This design was run with modified .lib files in place of the original ASAP7 PDK's. Gate delays, capacitances and power were changed (see the excerpt below), so these are not the results of the original ASAP7. The PDK's .lef, .gds and wire RC files are unchanged.

[config.mk]
export PLATFORM = asap7
export DESIGN_NAME = sync_fifo
export DESIGN_NICKNAME = d
export VERILOG_FILES = /design/src/rtl/sync_fifo_pkg.sv /design/src/rtl/sync_fifo_mem.sv /design/src/rtl/sync_fifo.sv
export SDC_FILE = /design/constraint.sdc
export NUM_CORES = 1
export LEC_CHECK = 0
export ABC_AREA = 1
export BUFFER_PORTS_ARGS = -buffer_cell BUFx2_ASAP7_75t_R
export CAP_MARGIN = 5
export CORE_MARGIN = 1.5
export CORE_UTILIZATION = 30
export CORNER = TC
export CTS_CLUSTER_DIAMETER = 10
export DETAILED_ROUTE_END_ITERATION = 8
export MAX_ROUTING_LAYER = M5
export PLACE_DENSITY_LB_ADDON = 0.2
export RECOVER_POWER = 100
export SLEW_MARGIN = 20
export SYNTH_ARGS = -nofsm -noshare
export SYNTH_HDL_FRONTEND = slang
export SYNTH_HIERARCHICAL = 1
export SYNTH_MINIMUM_KEEP_SIZE = 0
export SYNTH_SLANG_ARGS = --single-unit
export TC_NLDM_LIB_FILES = /design/modified/asap7sc7p5t_AO_RVT_TT_nldm_211120.lib /design/modified/asap7sc7p5t_INVBUF_RVT_TT_nldm_220122.lib /design/modified/asap7sc7p5t_OA_RVT_TT_nldm_211120.lib /design/modified/asap7sc7p5t_SIMPLE_RVT_TT_nldm_211120.lib /design/modified/asap7sc7p5t_SEQ_RVT_TT_nldm_220123.lib
[constraint.sdc]
# times in ps, capacitances in fF
create_clock -name clk -period 200 [get_ports clk]
set_clock_uncertainty 15 [all_clocks]
set_input_delay 40 -clock clk [delete_from_list [all_inputs] [get_ports clk]]
set_output_delay 40 -clock clk [all_outputs]
set_load 0.5 [all_outputs]
[src/rtl/sync_fifo_pkg.sv]
// sync_fifo_pkg: default geometry shared by the FIFO and its storage
package sync_fifo_pkg;
  localparam int default_data_width = 16;
  localparam int default_addr_width = 2;
endpackage

[src/rtl/sync_fifo_mem.sv]
// sync_fifo_mem: word array with synchronous write, asynchronous read and reset-to-zero
module sync_fifo_mem
  import sync_fifo_pkg::*;
#(
  parameter int data_width = default_data_width,
  parameter int addr_width = default_addr_width
) (
  input  logic                  clk,
  input  logic                  rst_n,
  input  logic                  we,
  input  logic [addr_width-1:0] waddr,
  input  logic [data_width-1:0] wdata,
  input  logic [addr_width-1:0] raddr,
  output logic [data_width-1:0] rdata
);
  localparam int depth = 1 << addr_width;
  logic [data_width-1:0] mem [depth];
  always_ff @(posedge clk or negedge rst_n)
    if (!rst_n)
      for (int i = 0; i < depth; i++) mem[i] <= '0;
    else if (we)
      mem[waddr] <= wdata;
  assign rdata = mem[raddr];
endmodule

[src/rtl/sync_fifo.sv]
// sync_fifo: single-clock first-word-fall-through FIFO with registered full/empty flags
module sync_fifo
  import sync_fifo_pkg::*;
#(
  parameter int data_width = default_data_width,
  parameter int addr_width = default_addr_width
) (
  input  logic                  clk,
  input  logic                  rst_n,
  input  logic [data_width-1:0] wdata,
  input  logic                  winc,
  input  logic                  rinc,
  output logic [data_width-1:0] rdata,
  output logic                  wfull,
  output logic                  rempty
);
  logic [addr_width:0] wptr, rptr, wptr_nx, rptr_nx;
  logic wr_en, rd_en;
  assign wr_en = winc & ~wfull;
  assign rd_en = rinc & ~rempty;
  assign wptr_nx = wptr + {{addr_width{1'b0}}, wr_en};
  assign rptr_nx = rptr + {{addr_width{1'b0}}, rd_en};
  // flags come from next-state pointers so they move on the same edge as the pointers
  always_ff @(posedge clk or negedge rst_n)
    if (!rst_n) begin
      wptr <= '0;
      rptr <= '0;
      rempty <= 1'b1;
      wfull <= 1'b0;
    end else begin
      wptr <= wptr_nx;
      rptr <= rptr_nx;
      rempty <= wptr_nx == rptr_nx;
      wfull <= (wptr_nx[addr_width-1:0] == rptr_nx[addr_width-1:0]) && (wptr_nx[addr_width] != rptr_nx[addr_width]);
    end
  sync_fifo_mem #(.data_width(data_width), .addr_width(addr_width)) u_mem (
    .clk(clk),
    .rst_n(rst_n),
    .we(wr_en),
    .waddr(wptr[addr_width-1:0]),
    .wdata(wdata),
    .raddr(rptr[addr_width-1:0]),
    .rdata(rdata)
  );
endmodule

[asap7_excerpts/config.mk]
# Some lines of asap7/config.mk
# A value set with ?= is a default, which the design's own settings replace.
export DONT_USE_CELLS          = *x1p*_ASAP7* *xp*_ASAP7*
export DONT_USE_CELLS          += SDF* ICG*
export MIN_ROUTING_LAYER       ?= M2
export MIN_CLK_ROUTING_LAYER   ?= M4
export MAX_ROUTING_LAYER       ?= M7
[asap7_excerpts/tech.lef]
# Some lines of asap7/lef/asap7_tech_1x_201209.lef
LAYER M1
  TYPE ROUTING ;
  DIRECTION VERTICAL ;
  PITCH 0.036 ;
  WIDTH 0.018 ;
END M1
LAYER M2
  TYPE ROUTING ;
  DIRECTION HORIZONTAL ;
  WIDTH 0.018 ;
  PITCH 0.045 0.036 ;
END M2
LAYER M3
  TYPE ROUTING ;
  DIRECTION VERTICAL ;
  PITCH 0.036 ;
  WIDTH 0.018 ;
END M3
LAYER M4
  TYPE ROUTING ;
  DIRECTION HORIZONTAL ;
  PITCH 0.048 ;
  WIDTH 0.024 ;
END M4
LAYER M5
  TYPE ROUTING ;
  DIRECTION VERTICAL ;
  PITCH 0.048 ;
  WIDTH 0.024 ;
END M5
LAYER M6
  TYPE ROUTING ;
  DIRECTION HORIZONTAL ;
  PITCH 0.064 ;
  WIDTH 0.032 ;
END M6
LAYER M7
  TYPE ROUTING ;
  DIRECTION VERTICAL ;
  PITCH 0.064 ;
  WIDTH 0.032 ;
  TYPE ROUTING ;
  DIRECTION VERTICAL ;
END M7
# Some lines of asap7/lef/asap7sc7p5t_28_R_1x_220121a.lef
SITE asap7sc7p5t
  CLASS CORE ;
  SIZE 0.054 BY 0.270 ;
END asap7sc7p5t
[asap7_excerpts/setRC.tcl]
# Some lines of asap7/setRC.tcl
# kohm/um and fF/um, for estimates until the routed wires are extracted.
set_layer_rc -layer M2 -resistance 4.62311E-02 -capacitance 1.84542E-01
set_layer_rc -layer M3 -resistance 3.63251E-02 -capacitance 1.53955E-01
set_layer_rc -layer M4 -resistance 2.03083E-02 -capacitance 1.89434E-01
set_layer_rc -layer M5 -resistance 1.93005E-02 -capacitance 1.71593E-01
set_layer_rc -layer M6 -resistance 1.18619E-02 -capacitance 1.76146E-01
set_layer_rc -layer M7 -resistance 1.25311E-02 -capacitance 1.47030E-01
set_wire_rc -signal -resistance 3.23151E-02 -capacitance 1.73323E-01
set_wire_rc -clock -resistance 5.13971E-02 -capacitance 1.44549E-01
[asap7_excerpts/modified/cells.lib]
/* modified .lib (not the original values) */
/* Excerpt of the modified library that the flow read. Cells: for some kinds of gate, the type with
   the most total area after synthesis of run 1. Some cells of the worst setup path after synthesis
   of run 1 are included. Some of that path's arcs have their delay table, with only the index
   points near the path's slews and loads. Of an arc's conditions, only those that set its delay on
   the path are kept. The other tables are samples, cut to their first index points. All files have
   the units and conditions of the first. Everything else is left out. */
/* /design/modified/asap7sc7p5t_INVBUF_RVT_TT_nldm_220122.lib (modified) */
library (asap7sc7p5t_INVBUF_RVT_TT_nldm_211120) {
  delay_model : table_lookup;
  capacitive_load_unit (1,ff);
  leakage_power_unit : "1pW";
  time_unit : "1ps";
  voltage_unit : "1V";
  nom_voltage : 0.7;
  lu_table_template (delay_template_7x7_x1) {
    variable_1 : input_net_transition;
    variable_2 : total_output_net_capacitance;
  }
  cell (BUFx4f_ASAP7_75t_R) {
    area : 0.11664;
    pin (Y) {
      direction : output;
      function : "A";
      timing () {
        related_pin : "A";
        timing_sense : positive_unate;
        timing_type : combinational;
        cell_fall (delay_template_7x7_x1) {
          index_1 ("10, 20");
          index_2 ("2.88, 5.76, 11.52");
          values ( \
            "20.1429, 23.1911, 28.6205", \
            "23.8586, 26.9784, 32.3944" \
          );
        }
      }
    }
    pin (A) {
      direction : input;
      capacitance : 0.873645;
      rise_capacitance : 0.873645;
      fall_capacitance : 0.873262;
    }
  }
  cell (BUFx6f_ASAP7_75t_R) {
    area : 0.1458;
    leakage_power () {
      value : 405.179;
    }
    pin (Y) {
      direction : output;
      function : "A";
      timing () {
        related_pin : "A";
        timing_sense : positive_unate;
        timing_type : combinational;
        cell_rise (delay_template_7x7_x1) {
          index_1 ("10, 20");
          index_2 ("11.52, 23.04, 46.08");
          values ( \
            "24.0188, 32.2833, 48.4322", \
            "27.428, 35.6851, 51.7459" \
          );
        }
      }
    }
    pin (A) {
      direction : input;
      capacitance : 1.0465;
      rise_capacitance : 1.04547;
      fall_capacitance : 1.0465;
    }
  }
  cell (INVx1_ASAP7_75t_R) {
    area : 0.04374;
    leakage_power () {
      value : 48.6009;
    }
    pin (Y) {
      direction : output;
      function : "!A";
    }
    pin (A) {
      direction : input;
      capacitance : 0.836903;
      rise_capacitance : 0.836903;
      fall_capacitance : 0.836523;
    }
  }
  cell (INVx2_ASAP7_75t_R) {
    area : 0.05832;
    pin (Y) {
      direction : output;
      function : "!A";
      timing () {
        related_pin : "A";
        timing_sense : negative_unate;
        timing_type : combinational;
        cell_rise (delay_template_7x7_x1) {
          index_1 ("10, 20");
          index_2 ("1.44, 2.88, 5.76");
          values ( \
            "5.1332, 6.93619, 10.5033", \
            "6.86383, 9.1879, 12.8839" \
          );
        }
      }
    }
    pin (A) {
      direction : input;
      capacitance : 1.61029;
      rise_capacitance : 1.61029;
      fall_capacitance : 1.60867;
    }
  }
}
/* /design/modified/asap7sc7p5t_OA_RVT_TT_nldm_211120.lib (modified) */
library (asap7sc7p5t_OA_RVT_TT_nldm_211120) {
  lu_table_template (delay_template_7x7_x1) {
    variable_1 : input_net_transition;
    variable_2 : total_output_net_capacitance;
  }
  power_lut_template (power_template_7x7_x1) {
    variable_1 : input_transition_time;
    variable_2 : total_output_net_capacitance;
  }
  cell (OAI21x1_ASAP7_75t_R) {
    area : 0.11664;
    leakage_power () {
      value : 204.524;
    }
    pin (Y) {
      direction : output;
      function : "(!A1 * !A2) + (!B)";
      timing () {
        related_pin : "B";
        timing_sense : negative_unate;
        timing_type : combinational;
        when : "(!A1 * A2)";
        cell_fall (delay_template_7x7_x1) {
          index_1 ("20, 40, 80, 160");
          index_2 ("0.72, 1.44, 2.88");
          values ( \
            "7.94752, 9.60403, 12.3987", \
            "10.2262, 12.4438, 16.04", \
            "13.2182, 16.2177, 21.1087", \
            "17.1341, 21.1036, 27.5915" \
          );
        }
      }
      internal_power () {
        related_pin : "B";
        when : "(!A1 * A2)";
        rise_power (power_template_7x7_x1) {
          index_1 ("5, 10");
          index_2 ("0.72, 1.44, 2.88");
          values ( \
            "0.20741, 0.209637, 0.213217", \
            "0.201368, 0.205403, 0.206869" \
          );
        }
      }
    }
    pin (A1) {
      direction : input;
      capacitance : 1.29038;
      rise_capacitance : 1.29038;
      fall_capacitance : 1.27258;
    }
    pin (A2) {
      direction : input;
      capacitance : 1.1049;
      rise_capacitance : 1.1049;
      fall_capacitance : 1.10481;
    }
    pin (B) {
      direction : input;
      capacitance : 1.4508;
      rise_capacitance : 1.44832;
      fall_capacitance : 1.4508;
    }
  }
}
/* /design/modified/asap7sc7p5t_SIMPLE_RVT_TT_nldm_211120.lib (modified) */
library (asap7sc7p5t_SIMPLE_RVT_TT_nldm_211120) {
  lu_table_template (delay_template_7x7_x1) {
    variable_1 : input_net_transition;
    variable_2 : total_output_net_capacitance;
  }
  power_lut_template (power_template_7x7_x1) {
    variable_1 : input_transition_time;
    variable_2 : total_output_net_capacitance;
  }
  cell (AND2x2_ASAP7_75t_R) {
    area : 0.08748;
    leakage_power () {
      value : 128.816;
    }
    pin (Y) {
      direction : output;
      function : "(A * B)";
      timing () {
        related_pin : "A";
        timing_sense : positive_unate;
        timing_type : combinational;
        cell_rise (delay_template_7x7_x1) {
          index_1 ("5, 10, 20");
          index_2 ("1.44, 2.88");
          values ( \
            "13.5389, 16.0355", \
            "14.3828, 16.8719", \
            "15.9913, 18.4761" \
          );
        }
      }
    }
    pin (A) {
      direction : input;
      capacitance : 0.618657;
      rise_capacitance : 0.618657;
      fall_capacitance : 0.601732;
    }
    pin (B) {
      direction : input;
      capacitance : 0.673692;
      rise_capacitance : 0.673312;
      fall_capacitance : 0.673692;
    }
  }
  cell (NAND2x1_ASAP7_75t_R) {
    area : 0.08748;
    pin (Y) {
      direction : output;
      function : "(!A) + (!B)";
      timing () {
        related_pin : "B";
        timing_sense : negative_unate;
        timing_type : combinational;
        cell_rise (delay_template_7x7_x1) {
          index_1 ("10, 20");
          index_2 ("0.72, 1.44");
          values ( \
            "6.80854, 8.82296", \
            "8.91663, 11.2425" \
          );
        }
      }
    }
    pin (A) {
      direction : input;
      capacitance : 0.881263;
      rise_capacitance : 0.881263;
      fall_capacitance : 0.849034;
    }
    pin (B) {
      direction : input;
      capacitance : 0.881395;
      rise_capacitance : 0.88007;
      fall_capacitance : 0.881395;
    }
  }
  cell (NAND3x1_ASAP7_75t_R) {
    area : 0.16038;
    leakage_power () {
      value : 114.646;
    }
    pin (Y) {
      direction : output;
      function : "(!A) + (!B) + (!C)";
      internal_power () {
        related_pin : "C";
        rise_power (power_template_7x7_x1) {
          index_1 ("5, 10, 20");
          index_2 ("0.72, 1.44");
          values ( \
            "0.31345, 0.313419", \
            "0.307521, 0.308999", \
            "0.304204, 0.302736" \
          );
        }
      }
    }
    pin (A) {
      direction : input;
      capacitance : 1.15129;
      rise_capacitance : 1.15032;
      fall_capacitance : 1.15129;
    }
    pin (B) {
      direction : input;
      capacitance : 1.12169;
      rise_capacitance : 1.12169;
      fall_capacitance : 1.07438;
    }
    pin (C) {
      direction : input;
      capacitance : 1.07512;
      rise_capacitance : 1.07512;
      fall_capacitance : 1.02334;
    }
  }
  cell (NOR2x1_ASAP7_75t_R) {
    area : 0.08748;
    leakage_power () {
      value : 59.0852;
    }
    pin (Y) {
      direction : output;
      function : "(!A * !B)";
      timing () {
        related_pin : "A";
        timing_sense : negative_unate;
        timing_type : combinational;
        cell_rise (delay_template_7x7_x1) {
          index_1 ("5, 10");
          index_2 ("0.72, 1.44");
          values ( \
            "7.59685, 9.89336", \
            "8.8276, 11.1422" \
          );
        }
      }
    }
    pin (A) {
      direction : input;
      capacitance : 0.911238;
      rise_capacitance : 0.877006;
      fall_capacitance : 0.911238;
    }
    pin (B) {
      direction : input;
      capacitance : 0.925634;
      rise_capacitance : 0.925634;
      fall_capacitance : 0.923386;
    }
  }
  cell (TIEHIx1_ASAP7_75t_R) {
    area : 0.04374;
    leakage_power () {
      value : 0.94698;
    }
    pin (H) {
      direction : output;
      function : "1";
    }
  }
  cell (XOR2x1_ASAP7_75t_R) {
    area : 0.17496;
    leakage_power () {
      value : 338.824;
    }
    pin (Y) {
      direction : output;
      function : "(A * !B) + (!A * B)";
      timing () {
        related_pin : "A";
        timing_sense : positive_unate;
        timing_type : combinational;
        when : "!B";
        cell_rise (delay_template_7x7_x1) {
          index_1 ("5, 10");
          index_2 ("0.72, 1.44");
          values ( \
            "13.9235, 16.4773", \
            "15.3085, 17.8122" \
          );
        }
      }
    }
    pin (A) {
      direction : input;
      capacitance : 2.00508;
      rise_capacitance : 2.00508;
      fall_capacitance : 1.98367;
    }
    pin (B) {
      direction : input;
      capacitance : 2.00981;
      rise_capacitance : 2.00981;
      fall_capacitance : 1.95466;
    }
  }
}
/* /design/modified/asap7sc7p5t_SEQ_RVT_TT_nldm_220123.lib (modified) */
library (asap7sc7p5t_SEQ_RVT_TT_nldm_220123) {
  lu_table_template (delay_template_7x7) {
    variable_1 : input_net_transition;
    variable_2 : total_output_net_capacitance;
  }
  power_lut_template (passive_power_template_7x1) {
    variable_1 : input_transition_time;
  }
  cell (DFFASRHQNx1_ASAP7_75t_R) {
    area : 0.37908;
    leakage_power () {
      value : 317.411;
    }
    pin (QN) {
      direction : output;
      function : "IQN";
      timing () {
        related_pin : "CLK";
        timing_sense : non_unate;
        timing_type : rising_edge;
        cell_fall (delay_template_7x7) {
          index_1 ("5, 10, 20");
          index_2 ("0.72, 1.44");
          values ( \
            "29.8203, 33.1358", \
            "30.7958, 34.119", \
            "32.7096, 36.0336" \
          );
        }
      }
    }
    pin (CLK) {
      direction : input;
      capacitance : 0.578624;
      rise_capacitance : 0.578624;
      fall_capacitance : 0.57637;
      internal_power () {
        when : "(!D * !RESETN * !SETN * !QN)";
        rise_power (passive_power_template_7x1) {
          index_1 ("5, 10");
          values ( \
            "0.248323, 0.24562" \
          );
        }
      }
    }
    pin (D) {
      direction : input;
      capacitance : 0.702099;
      rise_capacitance : 0.702099;
      fall_capacitance : 0.698444;
    }
    pin (RESETN) {
      direction : input;
      capacitance : 0.924737;
      rise_capacitance : 0.924737;
      fall_capacitance : 0.921655;
    }
    pin (SETN) {
      direction : input;
      capacitance : 1.34931;
      rise_capacitance : 1.34655;
      fall_capacitance : 1.34931;
    }
    ff (IQN,IQNN) {
      clear : "!SETN";
      clocked_on : "CLK";
      next_state : "!D";
      preset : "!RESETN";
    }
  }
}
(results with the modified .lib)
# [The excerpt's cells in the synthesized netlist of run 1]
[synth_cell_usage] cell="DFFASRHQNx1" n=72 area_um2=27.294
[synth_cell_usage] cell="OAI21x1" n=134 area_um2=15.630
[synth_cell_usage] cell="NAND3x1" n=39 area_um2=6.255
[synth_cell_usage] cell="NAND2x1" n=71 area_um2=6.211
[synth_cell_usage] cell="NOR2x1" n=70 area_um2=6.124
[synth_cell_usage] cell="INVx1" n=87 area_um2=3.805
[synth_cell_usage] cell="BUFx6f" n=11 area_um2=1.604
[synth_cell_usage] cell="BUFx4f" n=5 area_um2=0.583
[synth_cell_usage] cell="INVx2" n=5 area_um2=0.292
[synth_cell_usage] cell="XOR2x1" n=1 area_um2=0.175
[synth_cell_usage] cell="AND2x2" n=1 area_um2=0.087
[synth_cell_usage] cell="TIEHIx1" n=2 area_um2=0.087
[synth_cell_usage] cell="types not in the excerpt (9)" n=35 area_um2=4.870
[synth_cell_usage] cell="total" n=533 area_um2=73.017

# [Slew, load and delay along the worst setup path after synthesis of run 1]
# No wires, ideal clock.
[synth_path_start] path_kind="flip-flop to output port" launch_clock_arrival_ps=0.0
[synth_arcs] cell="DFFASRHQNx1" pins="CLK->QN" edges="rise->fall" in_slew_ps=0.0 load_fF=0.87 arc_delay_ps=29.5
[synth_arcs] cell="BUFx4f" pins="A->Y" edges="fall->fall" in_slew_ps=12.9 load_fF=5.85 arc_delay_ps=24.4
[synth_arcs] cell="INVx2" pins="A->Y" edges="fall->rise" in_slew_ps=15.1 load_fF=5.05 arc_delay_ps=10.8
[synth_arcs] cell="BUFx6f" pins="A->Y" edges="rise->rise" in_slew_ps=15.4 load_fF=11.62 arc_delay_ps=25.9
[synth_arcs] cell="BUFx3" pins="A->Y" edges="rise->rise" in_slew_ps=22.2 load_fF=14.48 arc_delay_ps=40.9
[synth_arcs] cell="OAI21x1" pins="B->Y" edges="rise->fall" in_slew_ps=48.1 load_fF=0.88 arc_delay_ps=11.4
[synth_arcs] cell="NAND2x1" pins="B->Y" edges="fall->rise" in_slew_ps=12.4 load_fF=0.50 arc_delay_ps=6.7
[synth_path_end] arrival_ps=149.6 required_ps=145.0 slack_ps=-4.6

(results with the modified .lib)
==> results.env, run 1 <==
CLOCKROOTBUFFER='BUFx4'
LEAKAGE_POWER_TOTAL_nW=60.0
YOSYS_REGISTER_BITS=72
DETAILEDROUTE.FIRSTPASSITERATIONCOUNT=2
CRITICAL_PATH.TOP_DELAY_FAMILY='buffers and inverters'
GLOBAL_ROUTE_USAGE_OVER_ALL_LAYERS=0.0744
FINALMAXSLEWVIOLATIONS=0
GRT_MAX_DEGREE=32
HP-CLASS='input pin to register'
SEQ_POWER_SHARE=0.292
TRITONCTS='done'
AREAGROWTHSYNTHTOFINISH_PCT=19.7
DRT_FIRST_ITER_VIOLATIONS=74
ANTENNA_CELLS=0
SYNTHESIS.YOSYS.WARNINGS=33
WORSTPATHREQUIRED_PS=145
HTREEDEPTH=3
TRITONCTS.NUM_BUFFERS=9
WORST_SETUP_PATH_START_KIND='register'
SYNTH_XOR_XNOR_AREA_SHARE=0.00459
INITIAL_CORE_UTIL=0.305
LAYOUT.CELLS.MOST_COMMON_LIST='OAI21x1 (134), INVx1 (87), NAND2x1 (72), DFFASRHQNx1 (72), TIEHIx1 (72)'
P_SW_FRAC=0.539
CRITICAL_PATH.REG2REG.STARTPOINT='rptr[0]'
LARGEST_FAMILY_OF_LOGIC_CELLS_BY_SYNTHESIZED_AREA='simple AND/OR/NAND/NOR gates'
INTPOWER_mW=1.28
TIGHTEST_SLEW_PS=176
NETS=710
WORST-R2R-CELL-COUNT=9
CTS-ROOT-TO-SINK-BUFFERS=2
FRACTION_OF_LAYOUT_INSTANCES_USING_A_DRIVE_STRENGTH_ABOVE_1=0.226
ROUTED_WIRE_LENGTH_PER_INSTANCE_UM=1.94
FIRST_GLOBAL_VIAS=4870
PEAKVDDDROP_uV=7480
RUN_STATUS='finished, violations left'
ROUTED_WIRELENGTH_UM=1570
TRITONCTS_NUM_SINKS=72
OVERFLOW=0
CRITPATHSLOWESTCELL='DFFASRHQNx1'
CRIT-REG2REG-CAPTURE='wfull'
FINALSETUPVIOLCOUNT=16
POWER.COMBINATIONAL.FRACTION=0.596
GRT_FIRST_PASS_WIRELENGTH_UM=2510
WORST_EP_ARRIVAL_TIME_PS=203
MIN_FROM='wdata[13]'
FINALCOREUTILIZATION=0.365
FINALWEIGHTEDCONGESTION=0.592
PWR_DENSITY_CELL_nW_PER_UM2=31800
POWER.SWITCHING_mW=1.50
SYN_AREA_UM2=73.0
CATEGORY_OF_THE_CRITICAL_SETUP_TIMING_PATH='register to output port'
DIE_X_UM=18.6
MOSTFREQUENTLAYOUTCELL='OAI21x1'
CELL_BY_CELL_TRACE_OF_THE_CRITICAL_PATH='INVx2 > BUFx12f > NOR2x1 > OAI21x1 > NAND2x1 > BUFx2'
KIND_OF_END_POINT_OF_THE_CRITICAL_PATH='output port'
SYNTH_COMPOUND_AREA_FRAC=0.214
GRT_SETUP_UNREPAIRED='yes'
FINAL.MIN_CLOCK_PERIOD_PS=258
YOSYSUNIQUECELLTYPES=21
SYNTH_SEQUENTIAL_AREA_RATIO=0.374
POST_SYNTH_AND_OR_NAND_NOR_AREA_FRACTION=0.278
DIE_H_UM=18.6
R2R_SETUP_SLACK_PS=6
VIOLATIONS='negative setup slack'
NUM_ROWS=57
POST_SYNTH_FA_HA_MAJ_AREA_FRACTION=0
NUM_VIAS=4879
FINAL.HOLD.WORST_SLACK_PS=2.19
SYN_AVG_CELL_AREA_UM2=0.137
HPWL_UM=1110
ACHIEVABLE-FREQUENCY_MHz=3880
CRIT_PATH_MAX_FANOUT=18
TIMING.SETUP.TNS_PS=-892
FINALWORSTSETUPSLACK_PS=-57.9
HOLD_PATH_END='u_mem/mem[29]'
ROUTE.ANTENNA.REMAINING_NETS=0
MIN_PERIOD_OVER_PERIOD=1.29
SYNTH_CELLS=533
DIE_AREA_UM2=346
DRC=0
REPORT.POWER.TOTAL_mW=2.78
CORE_AREA_UM2=239
CLKLATENCYLATEPIN_PS=67
MAX-SLEW-MARGIN-REL=0.450
WORSTHOLDPATHCELLS=4
HOLD_FAILS_FINAL_RPT=0
CTS.REPORTEDPATHS.CLKPINSLEW_PS=27
WORSTPATHBUFFERINVERTERCOUNT=3
CLKPWRFRAC=0.112
PORT-BUFFER-COUNT=37
DRV.MAX_CAP_VIOLATION_COUNT=0
SLOWEST_DELAY_PS=40
VIAS_PER_CELL=6.03
I_O_PIN_TOTAL=38
[state kept, by name, summed over array words and instances (netlist names)]
name / cells
wfull: 1
rempty: 1
rptr: 3
u_mem/mem: 64
wptr: 3
[power groups by stage]
stage	Combinational (mW)	Sequential (mW)	Clock, mW
floorplan	1.37	0.790	0
global placement	1.55	0.818	0
detailed placement	1.56	0.819	0
CTS	1.64	0.809	0.315
global route	1.76	0.824	0.330
finish	1.66	0.810	0.311
[layout make-up]
| type | instances | area, µm² |
|---|---|---|
| fillers | 1190 | 152 |
| multi-input cells | 327 | 36.7 |
| flip-flops and latches | 72 | 27.3 |
| repair buffers | 113 | 10.8 |
| inverters | 95 | 4.36 |
| well taps | 114 | 3.32 |
| tie cells | 72 | 3.15 |
| clock buffers | 13 | 1.56 |
| clock inverters | 3 | 0.190 |
[Yosys cell counts]
library cell | count | area [µm²]
DFFASRHQNx1 | 72 | 27.3
BUFx2 | 1 | 0.0729
TIEHIx1 | 2 | 0.0875
NAND3x2 | 1 | 0.292
AND2x2 | 1 | 0.0875
INVx1 | 87 | 3.81
XOR2x1 | 1 | 0.175
OAI21x1 | 134 | 15.6
BUFx4f | 5 | 0.583
NOR2x1 | 70 | 6.12
NAND3x1 | 39 | 6.25
BUFx3 | 14 | 1.22
BUFx12f | 6 | 1.57
BUFx6f | 11 | 1.60
NOR2x2 | 1 | 0.146
XOR2x2 | 1 | 0.160
INVx2 | 5 | 0.292
INVx4 | 1 | 0.0875
INVx3 | 2 | 0.146
NAND2x2 | 8 | 1.17
NAND2x1 | 71 | 6.21
[per-stage QoR]
stage / instance area [µm²] / instances / setup slack (ps)
2_1_floorplan: 76.2 / 603 / 1.48
3_3_place_gp: 81.2 / 751 / 11.0
3_5_place_dp: 81.2 / 751 / 11.0
4_1_cts: 86.5 / 802 / -59.4
5_1_grt: 87.4 / 809 / -68.5
6_report: 87.4 / 809 / -57.9
[repair_timing]
| action | 4_1_cts | 5_1_grt |
|---|---|---|
| setup buffers | 2 | 5 |
| endpoints found under the hold margin | 72 | 6 |
| hold buffers | 32 | 2 |
| setup endpoints to repair | 17 | 58 |
| pin swaps | 2 | 4 |
| resized for setup | 17 | 12 |
| gates cloned | 2 | 0 |
[worst min-delay path, cell delays in order]
cell     delay, ps
BUFx2           15
BUFx2           22
NAND3x1         11
NAND2x1          5
[cell families (layout without fill, tap and decap cells)]
logic type	after synthesis	count (layout)
and+or+nand+nor	191	191
AOI/OAI and AO/OA	134	134
buffers and inverters	132	224
DFF	72	72
other	2	72
xor gates and xnor gates	2	2
[how the worst max path moves through the flow]
| stage | from | to | cells after the start |
|---|---|---|---|
| 6_report | rptr[0] | rdata[13] | 6 |
| 5_1_grt | rptr[0] | rdata[13] | 7 |
| 4_1_cts | rptr[0] | rdata[12] | 7 |
| 3_5_place_dp | winc | wfull | 9 |
| 3_3_place_gp | winc | wfull | 9 |
| 2_1_floorplan | rptr[1] | rdata[0] | 6 |
[layer usage]
layer	up-vias	global-route usage	routed length [µm]
M7	-	-	0
M6	0	-	0
M5	0	0.0134	29
M4	32	0.0138	74
M3	148	0.120	812
M2	2818	0.130	656
M1	1881	-	-
Note: power is estimated with default switching activity, not from simulation.
==> run 2: changes to the inputs <==
--- a/config.mk
+++ b/config.mk
@@ -16,3 +16,3 @@
 export MAX_ROUTING_LAYER = M5
-export PLACE_DENSITY_LB_ADDON = 0.2
+export PLACE_DENSITY_LB_ADDON = 0.15
 export RECOVER_POWER = 100
==> constraint.sdc (replaced) <==
# times in ps, capacitances in fF
create_clock -name clk -period 200 [get_ports clk]
set_clock_uncertainty 15 [all_clocks]
set_input_delay 10 -clock clk [delete_from_list [all_inputs] [get_ports clk]]
set_output_delay 10 -clock clk [all_outputs]
set_load 0.5 [all_outputs]
(results with the modified .lib)
==> run 2 against run 1 <==
Net effect:
- the run still ends with negative setup slack unresolved
- critical path type unchanged
- flip-flop and latch count unchanged
- sequential power down 0.9%
- combinational power shrank 4%
- die area stayed put
- maximum frequency up 12%
- total power is 2.9% lower
- register-to-register slack worse by 19 ps
- highest routed layer unchanged
==> results.env, run 2 (synthesis gave the netlist of run 1 again) <==
RUN_STATUS='finished, violations left'
VIOLATIONS='negative setup slack'
TIGHTEST_SLEW_PS=135
INITIAL_CORE_UTIL=0.305
FINALSETUPVIOLCOUNT=20
WORST_SETUP_PATH_START_KIND='register'
CRITICAL_PATH.REG2REG.STARTPOINT='wptr[0]'
I_O_PIN_TOTAL=38
LAYOUT.CELLS.MOST_COMMON_LIST='OAI21x1 (134), BUFx2 (118), INVx1 (88)'
FINALWORSTSETUPSLACK_PS=-29.5
DRT_FIRST_ITER_VIOLATIONS=42
R2R_SETUP_SLACK_PS=-13
FIRST_GLOBAL_VIAS=5046
CRIT-REG2REG-CAPTURE='u_mem/mem[3]'
GRT_SETUP_UNREPAIRED='yes'
HPWL_UM=1050
CLKLATENCYLATEPIN_PS=68
FINALWEIGHTEDCONGESTION=0.570
FILLCELLCOUNT=1232
VIAS_PER_CELL=5.96
CRITPATHSLOWESTCELL='DFFASRHQNx1'
DIE_H_UM=18.6
DETAILEDROUTE.FIRSTPASSITERATIONCOUNT=2
LARGEST_REGISTER='u_mem/mem'
HOLD_FAILS_FINAL_RPT=0
OVERFLOW=0
TRITONCTS_NUM_SINKS=72
TRITONCTS.NUM_BUFFERS=9
TIMING.SETUP.TNS_PS=-449
PEAKVDDDROP_uV=8070
ANTENNA_CELLS=0
LARGEST_REGISTER_FFS=64
GRT_MAX_DEGREE=33
DRV.MAX_CAP_VIOLATION_COUNT=0
WORSTHOLDPATHCELLS=6
WORSTSETUPSTARTPOINT='rptr[0]'
NETS=740
CLOCKROOTBUFFER='BUFx4'
MIN_PERIOD_OVER_PERIOD=1.15
CTS.REPORTEDPATHS.CLKPINSLEW_PS=29
LARGEST_REGISTERS='u_mem/mem: 64 flops, rptr: 3 flops, wptr: 3 flops'
REPORT.POWER.TOTAL_mW=2.70
LEAKAGE_POWER_TOTAL_nW=59.4
ROUTED_WIRELENGTH_UM=1580
FRACTION_OF_LAYOUT_INSTANCES_USING_A_DRIVE_STRENGTH_ABOVE_1=0.248
ROUTE.ANTENNA.REMAINING_NETS=0
CATEGORY_OF_THE_CRITICAL_SETUP_TIMING_PATH='register to output port'
CORE_AREA_UM2=239
PWR_DENSITY_CELL_nW_PER_UM2=30600
MAX-SLEW-MARGIN-REL=0.577
GLOBAL_ROUTE_USAGE_OVER_ALL_LAYERS=0.0758
PORT-BUFFER-COUNT=37
ACHIEVABLE-FREQUENCY_MHz=4360
M4_WIRELENGTH_UM=82
WORSTPATHREQUIRED_PS=175
WORST_EP_ARRIVAL_TIME_PS=205
DIE_AREA_UM2=346
TRITONCTS='done'
CRIT_PATH_MAX_FANOUT=15
FINAL.MIN_CLOCK_PERIOD_PS=230
DIE_X_UM=18.6
NUM_VIAS=5004
HTREEDEPTH=3
ROUTED_WIRE_LENGTH_PER_INSTANCE_UM=1.88
WIRELENGTH_M2_UM=662
GRT_FIRST_PASS_WIRELENGTH_UM=2560
DRC=0
CTS-ROOT-TO-SINK-BUFFERS=2
MOSTFREQUENTLAYOUTCELL='OAI21x1'
WORST-R2R-CELL-COUNT=6
NUM_ROWS=57
FINALMAXSLEWVIOLATIONS=0
SLOWEST_DELAY_PS=43
HP-CLASS='input pin to register'
WL_M3_UM=803
KIND_OF_END_POINT_OF_THE_CRITICAL_PATH='output port'
AREAGROWTHSYNTHTOFINISH_PCT=20.7
CAPTURE_POINT_OF_THE_CRITICAL_PATH='rdata[12]'
CELL_BY_CELL_TRACE_OF_THE_CRITICAL_PATH='INVx3 > BUFx16f > NOR2x1 > OAI21x1 > NAND2x1 > BUFx2'
[run 2: how the worst min path moves through the flow]
| stage | from | endpoint | slack (ps) |
|---|---|---|---|
| finish | wdata[0] | u_mem/mem[16] | 5 |
| global route | wdata[12] | u_mem/mem[60] | 3 |
| CTS | wdata[4] | u_mem/mem[52] | 3 |
| detailed placement | rst_n | wptr[0] | 17 |
| global placement | rst_n | wfull | 16 |
| floorplan | rst_n | rempty | -20 |
[run 2: per-stage QoR]
stage          worst slack, ps   util  cells  hold WS (ps)  area, µm²
2_1_floorplan             21.5      -    603         -20.2       76.1
3_3_place_gp              8.02  0.334    741          16.0       80.0
3_5_place_dp              6.37  0.334    741          16.6       80.0
4_1_cts                  -30.2  0.369    838          2.71       88.3
5_1_grt                  -40.0  0.368    839          2.89       88.1
6_report                 -29.5  0.368    839          4.65       88.1
[run 2: cell type report]
| cell class | count | area [µm²] | share of cell area |
|---|---|---|---|
| Multi-Input combinational cell | 327 | 36.4 | 0.413 |
| Sequential cell | 72 | 27.3 | 0.310 |
| Timing Repair Buffer | 143 | 11.9 | 0.135 |
| Inverter | 95 | 4.40 | 0.0500 |
| Tap cell | 114 | 3.32 | 0.0377 |
| Tie cell | 72 | 3.15 | 0.0357 |
| Clock buffer | 11 | 1.33 | 0.0151 |
| Clock inverter | 5 | 0.365 | 0.00414 |
[run 2: repair_timing]
item	CTS	global route
hold endpoints to repair	144	0
hold buffers	77	0
gates cloned	1	0
setup endpoints to repair	16	16
setup buffers	3	1
gates resized for setup	14	5
[run 2: worst max-delay path, delay by kind of cell, from the launching register on]
kind	cells	cell delay (ps)
buffers and inverters	3	61
and+or+nand+nor	2	18
AOI/OAI and AO/OA	1	9
DFF	1	43
[run 2: power breakdown]
part | switching [mW] | internal [mW]
Clock | 0.191 | 0.117
Sequential | 0.167 | 0.636
Combinational | 1.13 | 0.457
[run 2: metal layers]
layer | vias to the layer above | global-route usage | share of wire
M1 | 1941 | - | -
M2 | 2861 | 0.134 | 0.42
M3 | 168 | 0.121 | 0.51
M4 | 34 | 0.0146 | 0.052
M5 | 0 | 0.0125 | 0.020
M6 | 0 | - | 0
M7 | - | - | 0
